### config.mk
export PLATFORM = ihp-sg13g2
export DESIGN_NAME = sr_excitation_driver
export DESIGN_NICKNAME = d
export VERILOG_FILES = /design/src/rtl/sr_excitation_driver.sv
export SDC_FILE = /design/constraint.sdc
export NUM_CORES = 1
export LEC_CHECK = 0
export ABC_AREA = 1
export BUFFER_PORTS_ARGS = -buffer_cell sg13g2_buf_2
export CAP_MARGIN = 20
export CORE_MARGIN = 20
export CORE_UTILIZATION = 54
export CTS_CLUSTER_SIZE = 8
export DETAILED_ROUTE_END_ITERATION = 6
export HOLD_SLACK_MARGIN = 0.15
export MAX_ROUTING_LAYER = Metal4
export PLACE_DENSITY = 0.95
export SLEW_MARGIN = 40
export SYNTH_ARGS = -nofsm -noshare
export SYNTH_HDL_FRONTEND = slang
export SYNTH_SLANG_ARGS = --single-unit
### constraint.sdc
create_clock -name clk -period 1.58 [get_ports clk]
set_input_delay 0.158 -clock clk [delete_from_list [all_inputs] [get_ports clk]]
set_output_delay 0.158 -clock clk [all_outputs]
set_load 0.02 [all_outputs]
### src/rtl/sr_excitation_driver.sv
// sr_excitation_driver
// Drives a bank of WIDTH SR flip-flops toward a requested target word.
// Only the bits that must change get a one-cycle Set or Reset pulse, worked
// out against a shadow copy of the bank, so S=R=1 can never be produced.
// Optional feature macro READBACK_CHECK_EN:
//   defined   - after the drive cycle the bank's Q readback is compared with
//               the target; a mismatch pulses err, reports the differing bits
//               and resyncs the shadow to what the bank really holds.
//   undefined - no readback stage, q_in is ignored, err/err_bits stay 0 and
//               the shadow simply takes the target.
module sr_excitation_driver #(
   parameter int WIDTH = 8
) (
   input  logic             clk,
   input  logic             rst,
   input  logic             tgt_valid,
   input  logic [WIDTH-1:0] tgt_data,
   output logic             tgt_ready,
   output logic [WIDTH-1:0] s_out,
   output logic [WIDTH-1:0] r_out,
   input  logic [WIDTH-1:0] q_in,
   output logic             busy,
   output logic             done,
   output logic             err,
   output logic [WIDTH-1:0] err_bits
);

`ifdef READBACK_CHECK_EN
   typedef enum logic [1:0] {
      IDLE  = 2'd0,
      DRIVE = 2'd1,
      CHECK = 2'd2,
      RESP  = 2'd3
   } state_t;
`else
   typedef enum logic [1:0] {
      IDLE  = 2'd0,
      DRIVE = 2'd1,
      RESP  = 2'd3
   } state_t;
`endif

   state_t           state;
   logic [WIDTH-1:0] shadow;
   logic [WIDTH-1:0] target;

`ifdef READBACK_CHECK_EN
   logic             err_q;
   logic [WIDTH-1:0] err_bits_q;

   assign err      = err_q;
   assign err_bits = err_bits_q;
`else
   logic unused_q_in;

   assign err         = 1'b0;
   assign err_bits    = '0;
   assign unused_q_in = ^q_in;
`endif

   // Transfer sequencer: accept a target, pulse the drive, optionally verify, report.
   always_ff @(posedge clk or posedge rst) begin
      if (rst) begin
         state     <= IDLE;
         shadow    <= '0;
         target    <= '0;
         s_out     <= '0;
         r_out     <= '0;
         done      <= 1'b0;
         busy      <= 1'b0;
         tgt_ready <= 1'b0;
`ifdef READBACK_CHECK_EN
         err_q      <= 1'b0;
         err_bits_q <= '0;
`endif
      end else begin
         s_out <= '0;
         r_out <= '0;
         done  <= 1'b0;
`ifdef READBACK_CHECK_EN
         err_q      <= 1'b0;
         err_bits_q <= '0;
`endif
         case (state)
            IDLE: begin
               if (tgt_ready && tgt_valid) begin
                  target    <= tgt_data;
                  s_out     <= tgt_data & ~shadow;
                  r_out     <= ~tgt_data & shadow;
                  state     <= DRIVE;
                  busy      <= 1'b1;
                  tgt_ready <= 1'b0;
               end else begin
                  tgt_ready <= 1'b1;
               end
            end
            DRIVE: begin
`ifdef READBACK_CHECK_EN
               state <= CHECK;
`else
               shadow <= target;
               done   <= 1'b1;
               state  <= RESP;
`endif
            end
`ifdef READBACK_CHECK_EN
            CHECK: begin
               if (q_in == target) begin
                  shadow <= target;
                  done   <= 1'b1;
               end else begin
                  shadow     <= q_in;
                  err_q      <= 1'b1;
                  err_bits_q <= q_in ^ target;
               end
               state <= RESP;
            end
`endif
            RESP: begin
               state     <= IDLE;
               busy      <= 1'b0;
               tgt_ready <= 1'b1;
            end
            default: begin
               state     <= IDLE;
               busy      <= 1'b0;
               tgt_ready <= 1'b0;
            end
         endcase
      end
   end

endmodule

==> After elaboration in Yosys (flattened, before gate mapping) <==
Cells that the tools add are included.
Widths: inputs -> output; s select.
{ "totals": {"ff_bits": 37, "in_bits": 19, "output_inout_bits": 28, "word_cells": 31} }
{ "op_classes": {"eq_ne": 3, "muxes": 11, "n_bitwise": 5, "reduce_logical": 4} }
{ "op_table": {"columns": ["operator", "n"], "rows": [
  ["$mux 8", 4],
  ["$and 8x8->8", 2],
  ["$not 8->8", 2],
  ["$pmux 2 s2", 1],
  ["$reduce_and 2->1", 2],
  ["$mux 1", 3],
  ["$pmux 1 s3", 1],
  ["$eq 2x1->1 const B", 1],
  ["$eq 2x2->1 const B", 1],
  ["$logic_not 2->1", 1],
  ["$mux 2", 1],
  ["$ne 2x2->1 const B", 1],
  ["$pmux 1 s2", 1],
  ["$logic_and 1x1->1", 1],
  ["$not 1->1", 1]
]} }

==> Depth between registers and ports, before layout <==
Gate-level depths: netlist of the first run.
{ "logic_depth": {"word_depth": 4, "mapped_depth": 6, "depth_no_buf": 5} }

==> Worst setup path after synthesis of the first run <==
OpenSTA, ideal clock, no wires.
{ "synth_timing": {"path_type": "register to register", "startpoint": "register tgt_ready", "endpoint": "register target[0]", "setup_ns": 0.118, "arrival_time_ns": 0.663, "required_ns": 1.462, "path_slack_ns": 0.799, "path_stages_with_launch": 7, "n_path_buf": 1, "period_less_slack_ns": 0.781, "cell_sequence": "dfrbpq_1 nand2_2 inv_4 nand2_2 buf_8 nand2_2 nand2_2"} }
{ "synth_between": {"elab_chain_cells": 2} }
{ "synth_lines": {"columns": ["item", "line_no", "source"], "rows": [
  ["start, declared", "18", "output logic tgt_ready,"],
  ["start signal, assigned", "71", "tgt_ready <= 1'b0;"],
  ["start signal, assigned", "92", "tgt_ready <= 1'b0;"],
  ["start signal, assigned", "94", "tgt_ready <= 1'b1;"],
  ["$logic_and 1x1->1", "86", "if (tgt_ready && tgt_valid) begin"],
  ["$reduce_and 2->1 (no source line)", null, null],
  ["end signal, assigned", "87", "target <= tgt_data;"],
  ["end, declared", "45", "logic [WIDTH-1:0] target;"]
]} }
Every way passes these cells.
A chain may end at the register's enable or synchronous reset.

==> Worst setup path in the final report of the first run <==
{ "layout_timing": {"startpoint": "input tgt_valid", "endpoint": "register s_out[5]"} }
{ "layout_between": {"elab_chain_cells": 3} }
{ "layout_lines": {"columns": ["item", "line_no", "source"], "rows": [
  ["start, declared", "16", "input logic tgt_valid,"],
  ["$logic_and 1x1->1", "86", null],
  ["$mux 8", "86", null],
  ["$mux 8", "84", "case (state)"],
  ["end signal, assigned", "88", "s_out <= tgt_data & ~shadow;"],
  ["end, declared", "19", "output logic [WIDTH-1:0] s_out,"]
]} }
Every way passes these cells.

==> results of run 1 <==
-- cell type report --
| cell class | instances | area, sq um | share of cell area (%) |
|---|---|---|---|
| tie cells | 9 | 65.3 | 2.07 |
| clock buffers | 9 | 81.6 | 2.59 |
| flip-flops and latches | 37 | 1810 | 57.6 |
| clock inverters | 3 | 16.3 | 0.519 |
| multi-input cells | 65 | 599 | 19.0 |
| inverters | 13 | 76.2 | 2.42 |
| repair buffers | 50 | 497 | 15.8 |
-- registers in the layout, indices dropped and copies added, names as in the netlist --
signal,cells
r_out,8
tgt_ready,1
busy,1
target,8
state,2
s_out,8
done,1
shadow,8
-- placed cells by master, fill, tap and decap left out, drive strengths merged --
master       synthesis  final
a21oi                9      9
buf                 13     50
dfrbpq              37     37
dlygate4sd3          0      9
inv                 13     16
nand2               20     20
nand2b               1      1
nand3                8      8
nor2                17     17
nor3                 8      8
o21ai                2      2
tielo                1      9
-- worst max path at each step --
stage	startpoint	to	slack [ps]
5_1_grt	tgt_valid	s_out[5]	460
3_3_place_gp	state[1]	target[1]	690
6_report	tgt_valid	s_out[5]	510
2_1_floorplan	rst	busy	570
4_1_cts	tgt_valid	s_out[5]	550
3_5_place_dp	state[1]	target[7]	610
-- repair_timing --
item | in CTS | in global routing
resized for setup | 0 | 0
hold endpoints to repair | 22 | 0
hold buffers | 9 | 0
setup buffers | 0 | 0
-- where the power goes --
part	switching [mW]	internal, mW
Clock	0.196	0.118
Sequential	0.102	1.66
Combinational	0.355	0.180
-- cell families (layout without fill, tap and decap cells) --
| group | after synthesis | count (layout) | share of synthesized area (%) |
|---|---|---|---|
| flip-flops | 37 | 37 | 69.1 |
| buffers and inverters | 26 | 75 | 7.75 |
| AO/OA/AOI/OAI | 11 | 11 | 3.81 |
| AND/OR/NAND/NOR | 54 | 54 | 19.0 |
| other | 1 | 9 | 0.277 |
-- metrics by stage --
stage	worst slack, ps	instances
floorplan	571	137
global placement	693	165
detailed placement	612	165
CTS	546	186
global route	458	186
finish	514	186
-- synthesized netlist by cell type --
| library cell | n |
|---|---|
| nand2b_1 | 1 |
| dfrbpq_1 | 37 |
| nand2_2 | 4 |
| nand2_1 | 16 |
| buf_4 | 2 |
| buf_2 | 1 |
| nor2_1 | 16 |
| buf_8 | 1 |
| inv_4 | 1 |
| o21ai_1 | 2 |
| nor2_2 | 1 |
| inv_1 | 12 |
| tielo | 1 |
| nor3_2 | 8 |
| a21oi_1 | 9 |
| nand3_1 | 8 |
| buf_1 | 9 |
-- layer usage --
layer	track usage, %	up-vias	wire length (microns)
Metal2	16.6	495	2810
Metal3	8.28	26	1900
Metal1	-	528	-
Metal5	-	-	0
Metal4	0.118	0	168
==> flow_metrics.py, run 1 <==
metrics = {
    "power_and_ir_drop": {
        "power-per-cell-area_nw_per_um2": 830,
        "leakage_nw": 105,
        "ir_drop_v": 0.00883,
        "power_mw": 2.61,
    },
    "detailed_routing": {
        "totalWireLength_microns": 4870,
        "dr.pass1.iters": 4,
        "drtAntennaViolNets": 0,
        "vias": 1049,
        "drc": 0,
        "post_drt_wl_per_cell_microns": 26.2,
        "vias_per_cell": 5.64,
        "detailedRoute.firstIterationViolations": 85,
    },
    "job": {
        "timing.max_cap.violations": 0,
    },
    "grt": {
        "grt_start_max_net_pins": 9,
        "global_route.usage.total_pct": 8.32,
        "number_of_global_route_vias_before_repair": 1094,
        "global_route_wire_length_before_repair_microns": 7670,
        "antenna_found_initial": 0,
        "globalRouteOverflowTotal": 0,
    },
    "sta": {
        "period_needed_ps": 1070,
        "finalHoldWorstSlack_ps": 243,
        "setup_repair_after_global_routing_missed_its_margin": "no",
        "timing_hold_violations_final": 0,
        "fanout_violations": 0,
        "drv_slew": 0,
        "timing.final.crit_share_pct": 67.5,
        "max_freq_mhz": 938,
        "clock_skew_ps": 13.0,
        "tightest_slew_ps": 237,
        "max-slew-margin-rel_pct": 90.5,
        "setup_viol": 0,
        "setup_tns_ps": 0,
    },
    "critical_path": {
        "critical_path.reg2reg.endpoint": "target[7]",
        "worst_path_max_delay_cell": "dlygate4sd3_1",
        "r2r_slack_ps": 580,
        "rr_startpoint": "state[1]",
        "critPathCaptureType": "register",
        "required_ps": 1660,
        "critical-path-top-delay-family": "buffers and inverters",
        "timing.critical_path.slowest_cell_delay_ps": 340,
        "critical_path_peak_fanout": 8,
        "worstPathCellList": "dlygate4sd3_1 > buf_2 > nand2_2 > inv_4 > buf_1 > nand3_1 > nor2_1",
        "critical_path.n_buffers_inverters": 4,
        "worst_ep_arrival_time_ps": 1150,
        "timing.critical_path.from_type": "input port",
        "critical_path_depth": 7,
        "worstRegToRegCells": 5,
        "timing.setup.critical_path_class": "in -> reg",
    },
    "yosys": {
        "yosysWarnings": 1,
        "synth_top_area_cell": "dfrbpq_1",
        "ys_top_cells_by_area": "dfrbpq_1 69%, nor3_2 5.0%, nand2_1 4.4%, nor2_1 4.4%, a21oi_1 3.1%",
        "synthesis.area_per_instance_sq_um": 20.3,
        "synth.ff_latch_count": 37,
        "synthDominantCellAreaShare_pct": 69.1,
        "post_synth_inst_count": 129,
        "share_of_synthesized_area_occupied_by_flip_flops_and_latches_pct": 69.1,
        "mappedNetlistArea_sq_um": 2620,
        "synth.distinct_cells": 17,
    },
    "cts": {
        "cts-htree-levels": 3,
        "tritoncts": "built",
        "path_clk_slew_ps": 60,
        "clock_sinks": 37,
        "cts-root-to-sink-buffers": 2,
        "cts_inserted_buffers": 9,
        "clock-root-buffer": "buf_2",
        "clk-insertion-delay-late_ps": 230,
    },
    "place": {
        "routabilityCongestion": 0.631,
        "port-buffer-count": 29,
        "postPlaceCellArea_sq_um": 2900,
        "detailed_place_hpwl_microns": 3550,
    },
    "finish": {
        "area_growth_syn_to_layout_pct": 20.1,
        "antenna-diode-count": 0,
        "post-route-cell-area_sq_um": 3150,
        "fin_nets": 204,
        "share_of_layout_cells_above_drive_strength_1_pct": 28.0,
        "filler_cell_count": 174,
        "utilization_pct": 70.9,
    },
    "die": {
        "placeableCoreArea_sq_um": 4440,
        "start_util_pct": 59.0,
        "std_cell_rows": 17,
        "die-height_microns": 110,
        "tap-cell-count": 0,
        "die_w_microns": 110,
        "io-pin-count": 47,
        "dieArea_sq_um": 12000,
    },
    "outcome": {
        "run_status": "completed",
    },
    "worst_hold_path": {
        "min_delay_worst_type": "in -> async",
    },
}
Note: power is estimated with default switching activity, not from simulation.
==> run 2, diff against run 1 <==
Settings changed: ABC_AREA 1 to 0, CORE_UTILIZATION 54 to 50, PLACE_DENSITY 0.95 to 0.9.
Clock period 1.58 ns to 1 ns, I/O delays scaled along.
==> run 2 against run 1 <==
  * Utilization down 6.3 points
  * Critical endpoint is now target[0]
  * Sequential share of layout area down 0.30 points
  * Combinational power up 62%
  * Largest cell class unchanged
  * Clock skew down 10 ps
  * Routed wire length down 19%
  * Hold slack better by 4.3 ps
  * Clock power up 100%
  * Area after synthesis down 0.69%
  * Critical path type is now reg -> reg
  * Setup slack worse by 410 ps
==> flow_metrics.py, run 2 <==
metrics = {
    "outcome": {
        "run_status": "completed",
    },
    "sta": {
        "tightest_slew_ps": 208,
        "period_needed_ps": 900,
        "setup_tns_ps": 0,
        "timing_hold_violations_final": 0,
        "drv_slew": 0,
        "fanout_violations": 0,
        "setup_viol": 0,
        "setup_repair_after_global_routing_missed_its_margin": "no",
        "max_freq_mhz": 1110,
        "timing.final.crit_share_pct": 90.0,
        "max-slew-margin-rel_pct": 91.7,
        "clock_skew_ps": 2.70,
    },
    "place": {
        "routabilityCongestion": 0.632,
        "detailed_place_hpwl_microns": 3100,
        "port-buffer-count": 29,
    },
    "detailed_routing": {
        "drc": 0,
        "vias_per_cell": 5.24,
        "totalWireLength_microns": 3930,
        "vias": 885,
        "detailedRoute.firstIterationViolations": 57,
        "dr.pass1.iters": 4,
        "drtAntennaViolNets": 0,
        "post_drt_wl_per_cell_microns": 23.2,
    },
    "cts": {
        "cts_post_setup_buffers_inserted": 0,
        "cts_inserted_buffers": 9,
        "clock-root-buffer": "buf_4",
        "clock_sinks": 37,
        "tritoncts": "built",
        "clk-insertion-delay-late_ps": 210,
        "cts-htree-levels": 3,
        "path_clk_slew_ps": 40,
        "cts-root-to-sink-buffers": 2,
    },
    "yosys": {
        "synthMuxAreaShare_pct": 11.1,
        "post_synth_inst_count": 113,
        "synth.ff_latch_count": 37,
        "post_synth_most_frequent_cells": "37 x dfrbpq_1, 22 x inv_1, 16 x mux2_1, 16 x nor3_1, 9 x buf_1",
        "synth_compound_area_share_pct": 1.11,
        "synth_top_area_cell": "dfrbpq_1",
        "synth.distinct_cells": 16,
        "synthesis.area_per_instance_sq_um": 23.0,
        "share_of_synthesized_area_occupied_by_flip_flops_and_latches_pct": 69.6,
        "yosysWarnings": 1,
        "synth_comb_area_leader": "multiplexers",
        "synthMostInstantiatedCell": "dfrbpq_1",
        "yosys_most_used_dff": "dfrbpq_1",
        "synthDominantCellAreaShare_pct": 69.6,
        "ys_top_cells_by_area": "dfrbpq_1 70%, mux2_1 11%, nor3_1 5.6%, inv_1 4.6%, buf_1 2.5%",
        "yosys.area_share.simple_pct": 7.53,
        "yosys.area_share.xor_xnor_pct": 0,
        "mappedNetlistArea_sq_um": 2600,
    },
    "critical_path": {
        "rr_startpoint": "state[1]",
        "timing.critical_path.slowest_cell_delay_ps": 230,
        "crit_start": "state[1]",
        "timing.setup.critical_path_class": "reg -> reg",
        "required_ps": 1100,
        "critPathCaptureType": "register",
        "worst_ep_arrival_time_ps": 1000,
        "critical_path_peak_fanout": 8,
        "worst_path_max_delay_cell": "dfrbpq_1",
        "worstPathCellList": "or3_1 > buf_4 > mux2_1",
        "timing.critical_path.from_type": "register",
    },
    "grt": {
        "antenna_found_initial": 0,
        "global_route_wire_length_before_repair_microns": 6010,
        "global_route.usage.total_pct": 6.47,
        "grt_start_max_net_pins": 9,
        "globalRouteOverflowTotal": 0,
        "number_of_global_route_vias_before_repair": 923,
    },
    "die": {
        "std_cell_rows": 18,
        "start_util_pct": 53.1,
        "die_w_microns": 112,
        "placeableCoreArea_sq_um": 4900,
        "dieArea_sq_um": 12600,
        "tap-cell-count": 0,
        "die-height_microns": 112,
        "io-pin-count": 47,
    },
    "finish": {
        "layout_common_cells": "37 x dfrbpq_1, 30 x buf_2, 25 x inv_1, 16 x mux2_1, 16 x nor3_1",
        "area_growth_syn_to_layout_pct": 21.5,
        "final_common_cell": "dfrbpq_1",
        "share_of_layout_cells_above_drive_strength_1_pct": 24.9,
        "utilization_pct": 64.6,
        "filler_cell_count": 214,
        "antenna-diode-count": 0,
        "fin_nets": 187,
    },
    "worst_hold_path": {
        "min_delay_worst_type": "in -> reg",
        "hold_path.startpoint": "tgt_valid",
    },
    "power_and_ir_drop": {
        "p_seq_share_pct": 65.4,
        "fraction_of_power_consumed_by_the_clock_network_pct": 14.7,
        "leakage_nw": 133,
        "power-per-cell-area_nw_per_um2": 1380,
        "internal_power_mw": 3.49,
        "p_sw_mw": 0.884,
        "pwr-share-comb_pct": 19.9,
        "netSwitchingFraction_pct": 20.2,
        "ir_drop_v": 0.00740,
    },
    "job": {
        "timing.max_cap.violations": 0,
    },
}
-- run 2: cell types whose count changed in the layout (fill, tap and decap cells not counted), sizes merged, moves of 8 or more --
cell / delta
nand3: -8
nor2: -17
nor3: +8
a21oi: -8
inv: +9
mux2: +16
nand2: -19
-- run 2: metrics by stage --
| step | hold slack (ps) | setup WS [ps] | cell area (sq um) | cells | total power [mW] |
|---|---|---|---|---|---|
| 2_1_floorplan | 158 | 49.1 | 2660 | 121 | 3.50 |
| 3_3_place_gp | 235 | 128 | 2870 | 148 | 3.65 |
| 3_5_place_dp | 240 | 102 | 2870 | 148 | 3.72 |
| 4_1_cts | 231 | 23.8 | 3170 | 169 | 4.40 |
| 5_1_grt | 258 | 46.2 | 3160 | 169 | 4.56 |
| 6_report | 248 | 100 | 3160 | 169 | 4.38 |
-- run 2: path summary, 6_finish.rpt --
kind,depth (start not counted),end,slack [ps]
setup / recovery,3,target[0],100
setup reg to reg,3,target[0],100
max in group asynchronous,4,r_out[0],490
hold / removal,4,s_out[7],250
min in group asynchronous,3,r_out[7],310
hold reg to reg,1,s_out[5],280
-- run 2: final cells by class --
| type | instances | area [sq um] | share of cell area (%) |
|---|---|---|---|
| sequential | 37 | 1810 | 57.3 |
| multi-input combinational | 40 | 515 | 16.3 |
| timing repair buffer | 49 | 504 | 15.9 |
| clock buffer | 9 | 131 | 4.13 |
| inverter | 22 | 120 | 3.78 |
| tie | 9 | 65.3 | 2.06 |
| clock inverter | 3 | 16.3 | 0.516 |
-- run 2: layer usage --
metal	GRT usage, %	vias to the layer above	wire length, microns	part of all wire [%]
Metal3	6.69	10	1650	42
Metal2	12.6	391	2250	57
Metal1	-	484	-	-
Metal5	-	-	0	0
Metal4	0	0	25	0.64
-- run 2: power groups by stage --
stage / logic [mW] / registers [mW] / clock network (mW)
final: 0.870 / 2.86 / 0.643
after global routing: 0.954 / 2.89 / 0.711
after CTS: 0.877 / 2.86 / 0.660
after detailed placement: 0.833 / 2.89 / 0
after global placement: 0.793 / 2.85 / 0
after floorplan: 0.600 / 2.90 / 0
-- run 2: logic make-up (layout without fill, tap and decap cells) --
family	count (synthesis)	after routing
AO/OA/AOI/OAI	3	3
buffers and inverters	35	83
flip-flops	37	37
multiplexers	16	16
other	1	9
AND/OR/NAND/NOR	21	21
-- run 2: what timing repair did --
action                     in CTS  in global routing
gates resized for setup         0                  1
hold endpoints to repair       27                  0
setup endpoints to repair       0                  1
hold buffers                    9                  0
-- run 2: critical path, delay by kind of cell (launching register included) --
family / cells / cell delay, ps
DFF: 1 / 230
and+or+nand+nor: 1 / 210
buffers and inverters: 1 / 170
muxes: 1 / 170
==> run 3, diff against run 2 <==
Settings changed: CORE_UTILIZATION 50 to 52, CTS_BUF_LIST set to sg13g2_buf_8, PLACE_DENSITY 0.9 to 0.92.
Clock period 1 ns to 0.9 ns, I/O delays scaled along.
==> run 3 against run 2 <==
  * Global-route usage grew 0.69 points
  * Final area rose by 4.2%
  * Die area decreased by 2.5%
  * Hold slack worse by 46 ps
  * Power increased by 23%
  * Routed wire length increased by 9.9%
  * Combinational power grew 21%
  * Fmax up 1.8%
  * Sequential share of layout area down 2.2 points
  * Largest cell class unchanged
  * Largest power group unchanged
==> flow_metrics.py, run 3 (synthesis gave the netlist of run 2 again) <==
metrics = {
    "outcome": {
        "run_status": "completed",
    },
    "sta": {
        "max-slew-margin-rel_pct": 89.5,
        "tightest_slew_ps": 262,
        "setup_viol": 0,
        "clock_skew_ps": 1.99,
        "setup_repair_after_global_routing_missed_its_margin": "yes",
        "drv_slew": 0,
        "fanout_violations": 0,
        "timing.final.crit_share_pct": 98.2,
        "finalHoldWorstSlack_ps": 202,
        "max_freq_mhz": 1130,
        "period_needed_ps": 884,
        "timing_hold_violations_final": 0,
    },
    "place": {
        "postPlaceCellArea_sq_um": 2890,
        "port-buffer-count": 29,
        "routabilityCongestion": 0.635,
        "detailed_place_hpwl_microns": 3270,
    },
    "finish": {
        "fin_nets": 188,
        "layout_common_cells": "36 x dfrbpq_1, 33 x buf_2, 24 x inv_1, 16 x mux2_1, 15 x nor3_1",
        "share_of_layout_cells_above_drive_strength_1_pct": 28.8,
        "filler_cell_count": 197,
        "post-route-cell-area_sq_um": 3300,
        "antenna-diode-count": 0,
        "final_common_cell": "dfrbpq_1",
        "area_growth_syn_to_layout_pct": 26.6,
        "utilization_pct": 68.7,
    },
    "die": {
        "dieArea_sq_um": 12300,
        "placeableCoreArea_sq_um": 4800,
        "die_w_microns": 111,
        "tap-cell-count": 0,
        "start_util_pct": 54.2,
        "io-pin-count": 47,
        "die-height_microns": 111,
        "std_cell_rows": 18,
    },
    "detailed_routing": {
        "detailedRoute.firstIterationViolations": 55,
        "metal4RoutedLength_microns": 56,
        "metal3_wirelength_microns": 1720,
        "drc": 0,
        "totalWireLength_microns": 4310,
        "route.layer.metal2.wl_microns": 2530,
        "post_drt_wl_per_cell_microns": 25.4,
        "drtAntennaViolNets": 0,
        "dr.pass1.iters": 3,
        "vias_per_cell": 5.39,
        "vias": 917,
    },
    "power_and_ir_drop": {
        "fraction_of_power_consumed_by_the_clock_network_pct": 21.3,
        "leakage_nw": 123,
        "netSwitchingFraction_pct": 19.9,
        "p_sw_mw": 1.07,
        "power-per-cell-area_nw_per_um2": 1630,
        "internal_power_mw": 4.32,
        "p_seq_share_pct": 59.3,
        "ir_drop_v": 0.00770,
        "power_mw": 5.39,
        "pwr-share-comb_pct": 19.5,
    },
    "grt": {
        "global_route_wire_length_before_repair_microns": 6730,
        "globalRouteOverflowTotal": 0,
        "number_of_global_route_vias_before_repair": 999,
        "global_route.usage.total_pct": 7.15,
        "grt_start_max_net_pins": 9,
        "antenna_found_initial": 0,
    },
    "cts": {
        "path_clk_slew_ps": 30,
        "clk-insertion-delay-late_ps": 160,
        "cts_inserted_buffers": 9,
        "clock-root-buffer": "buf_8",
        "cts-root-to-sink-buffers": 2,
        "clock_sinks": 37,
        "cts-htree-levels": 3,
        "tritoncts": "built",
    },
    "critical_path": {
        "critical_path_peak_fanout": 6,
        "required_ps": 940,
        "worst_ep_arrival_time_ps": 930,
        "critPathCaptureType": "register",
        "timing.setup.critical_path_class": "reg -> reg",
        "timing.critical_path.from_type": "register",
    },
    "worst_hold_path": {
        "min_delay_worst_type": "in -> reg",
    },
    "job": {
        "timing.max_cap.violations": 0,
    },
}
## run 3: final timing paths
path / startpoint / end / slack (ps) / depth (start not counted)
max in group asynchronous: rst / s_out[7] / 350 / 3
setup / recovery: tgt_ready / target[1] / 20 / 4
setup reg to reg: tgt_ready / target[1] / 20 / 4
min in group asynchronous: rst / target[6] / 210 / 2
hold / removal: tgt_valid / tgt_ready / 200 / 4
hold reg to reg: shadow[6] / s_out[6] / 270 / 1
## run 3: power groups by stage
stage	Combinational (mW)	Clock, mW	Sequential (mW)
floorplan	0.667	0	3.22
global placement	0.918	0	3.17
detailed placement	0.963	0	3.20
CTS	1.02	1.17	3.19
global route	1.14	1.21	3.23
finish	1.05	1.15	3.19
## run 3: critical path: stages (launching register included)
cell      delay (ps)
dfrbpq_2         190
nand2_2           70
or3_1            200
buf_1            150
mux2_1           160
## run 3: through the flow
step / cells / setup TNS [ps] / setup slack [ps]
4_1_cts: 169 / 0 / 26.5
5_1_grt: 170 / -125 / -26.5
3_5_place_dp: 148 / -1.75 / -1.75
6_report: 170 / 0 / 16.5
2_1_floorplan: 121 / 0 / 36.0
3_3_place_gp: 148 / 0 / 42.8
## run 3: repair_timing
action                                 CTS  global route
resized for setup                        1             5
setup buffers                            0             1
gates cloned                             0             0
setup endpoints to repair                3            10
endpoints found under the hold margin   23             0
hold buffers                             9             0
pin swaps                                0             2
## run 3: layout make-up
class	count	area (sq um)	area share [%]
sequential	37	1810	55.0
clock inverter	3	16.3	0.495
multi-input combinational	40	523	15.9
timing repair buffer	50	544	16.5
clock buffer	9	212	6.44
tie	9	65.3	1.98
inverter	22	122	3.69
## run 3: routing by layer
| layer | part of all wire [%] | track usage [%] |
|---|---|---|
| Metal5 | 0 | - |
| Metal4 | 1.3 | 0 |
| Metal2 | 59 | 14.3 |
| Metal3 | 40 | 7.16 |
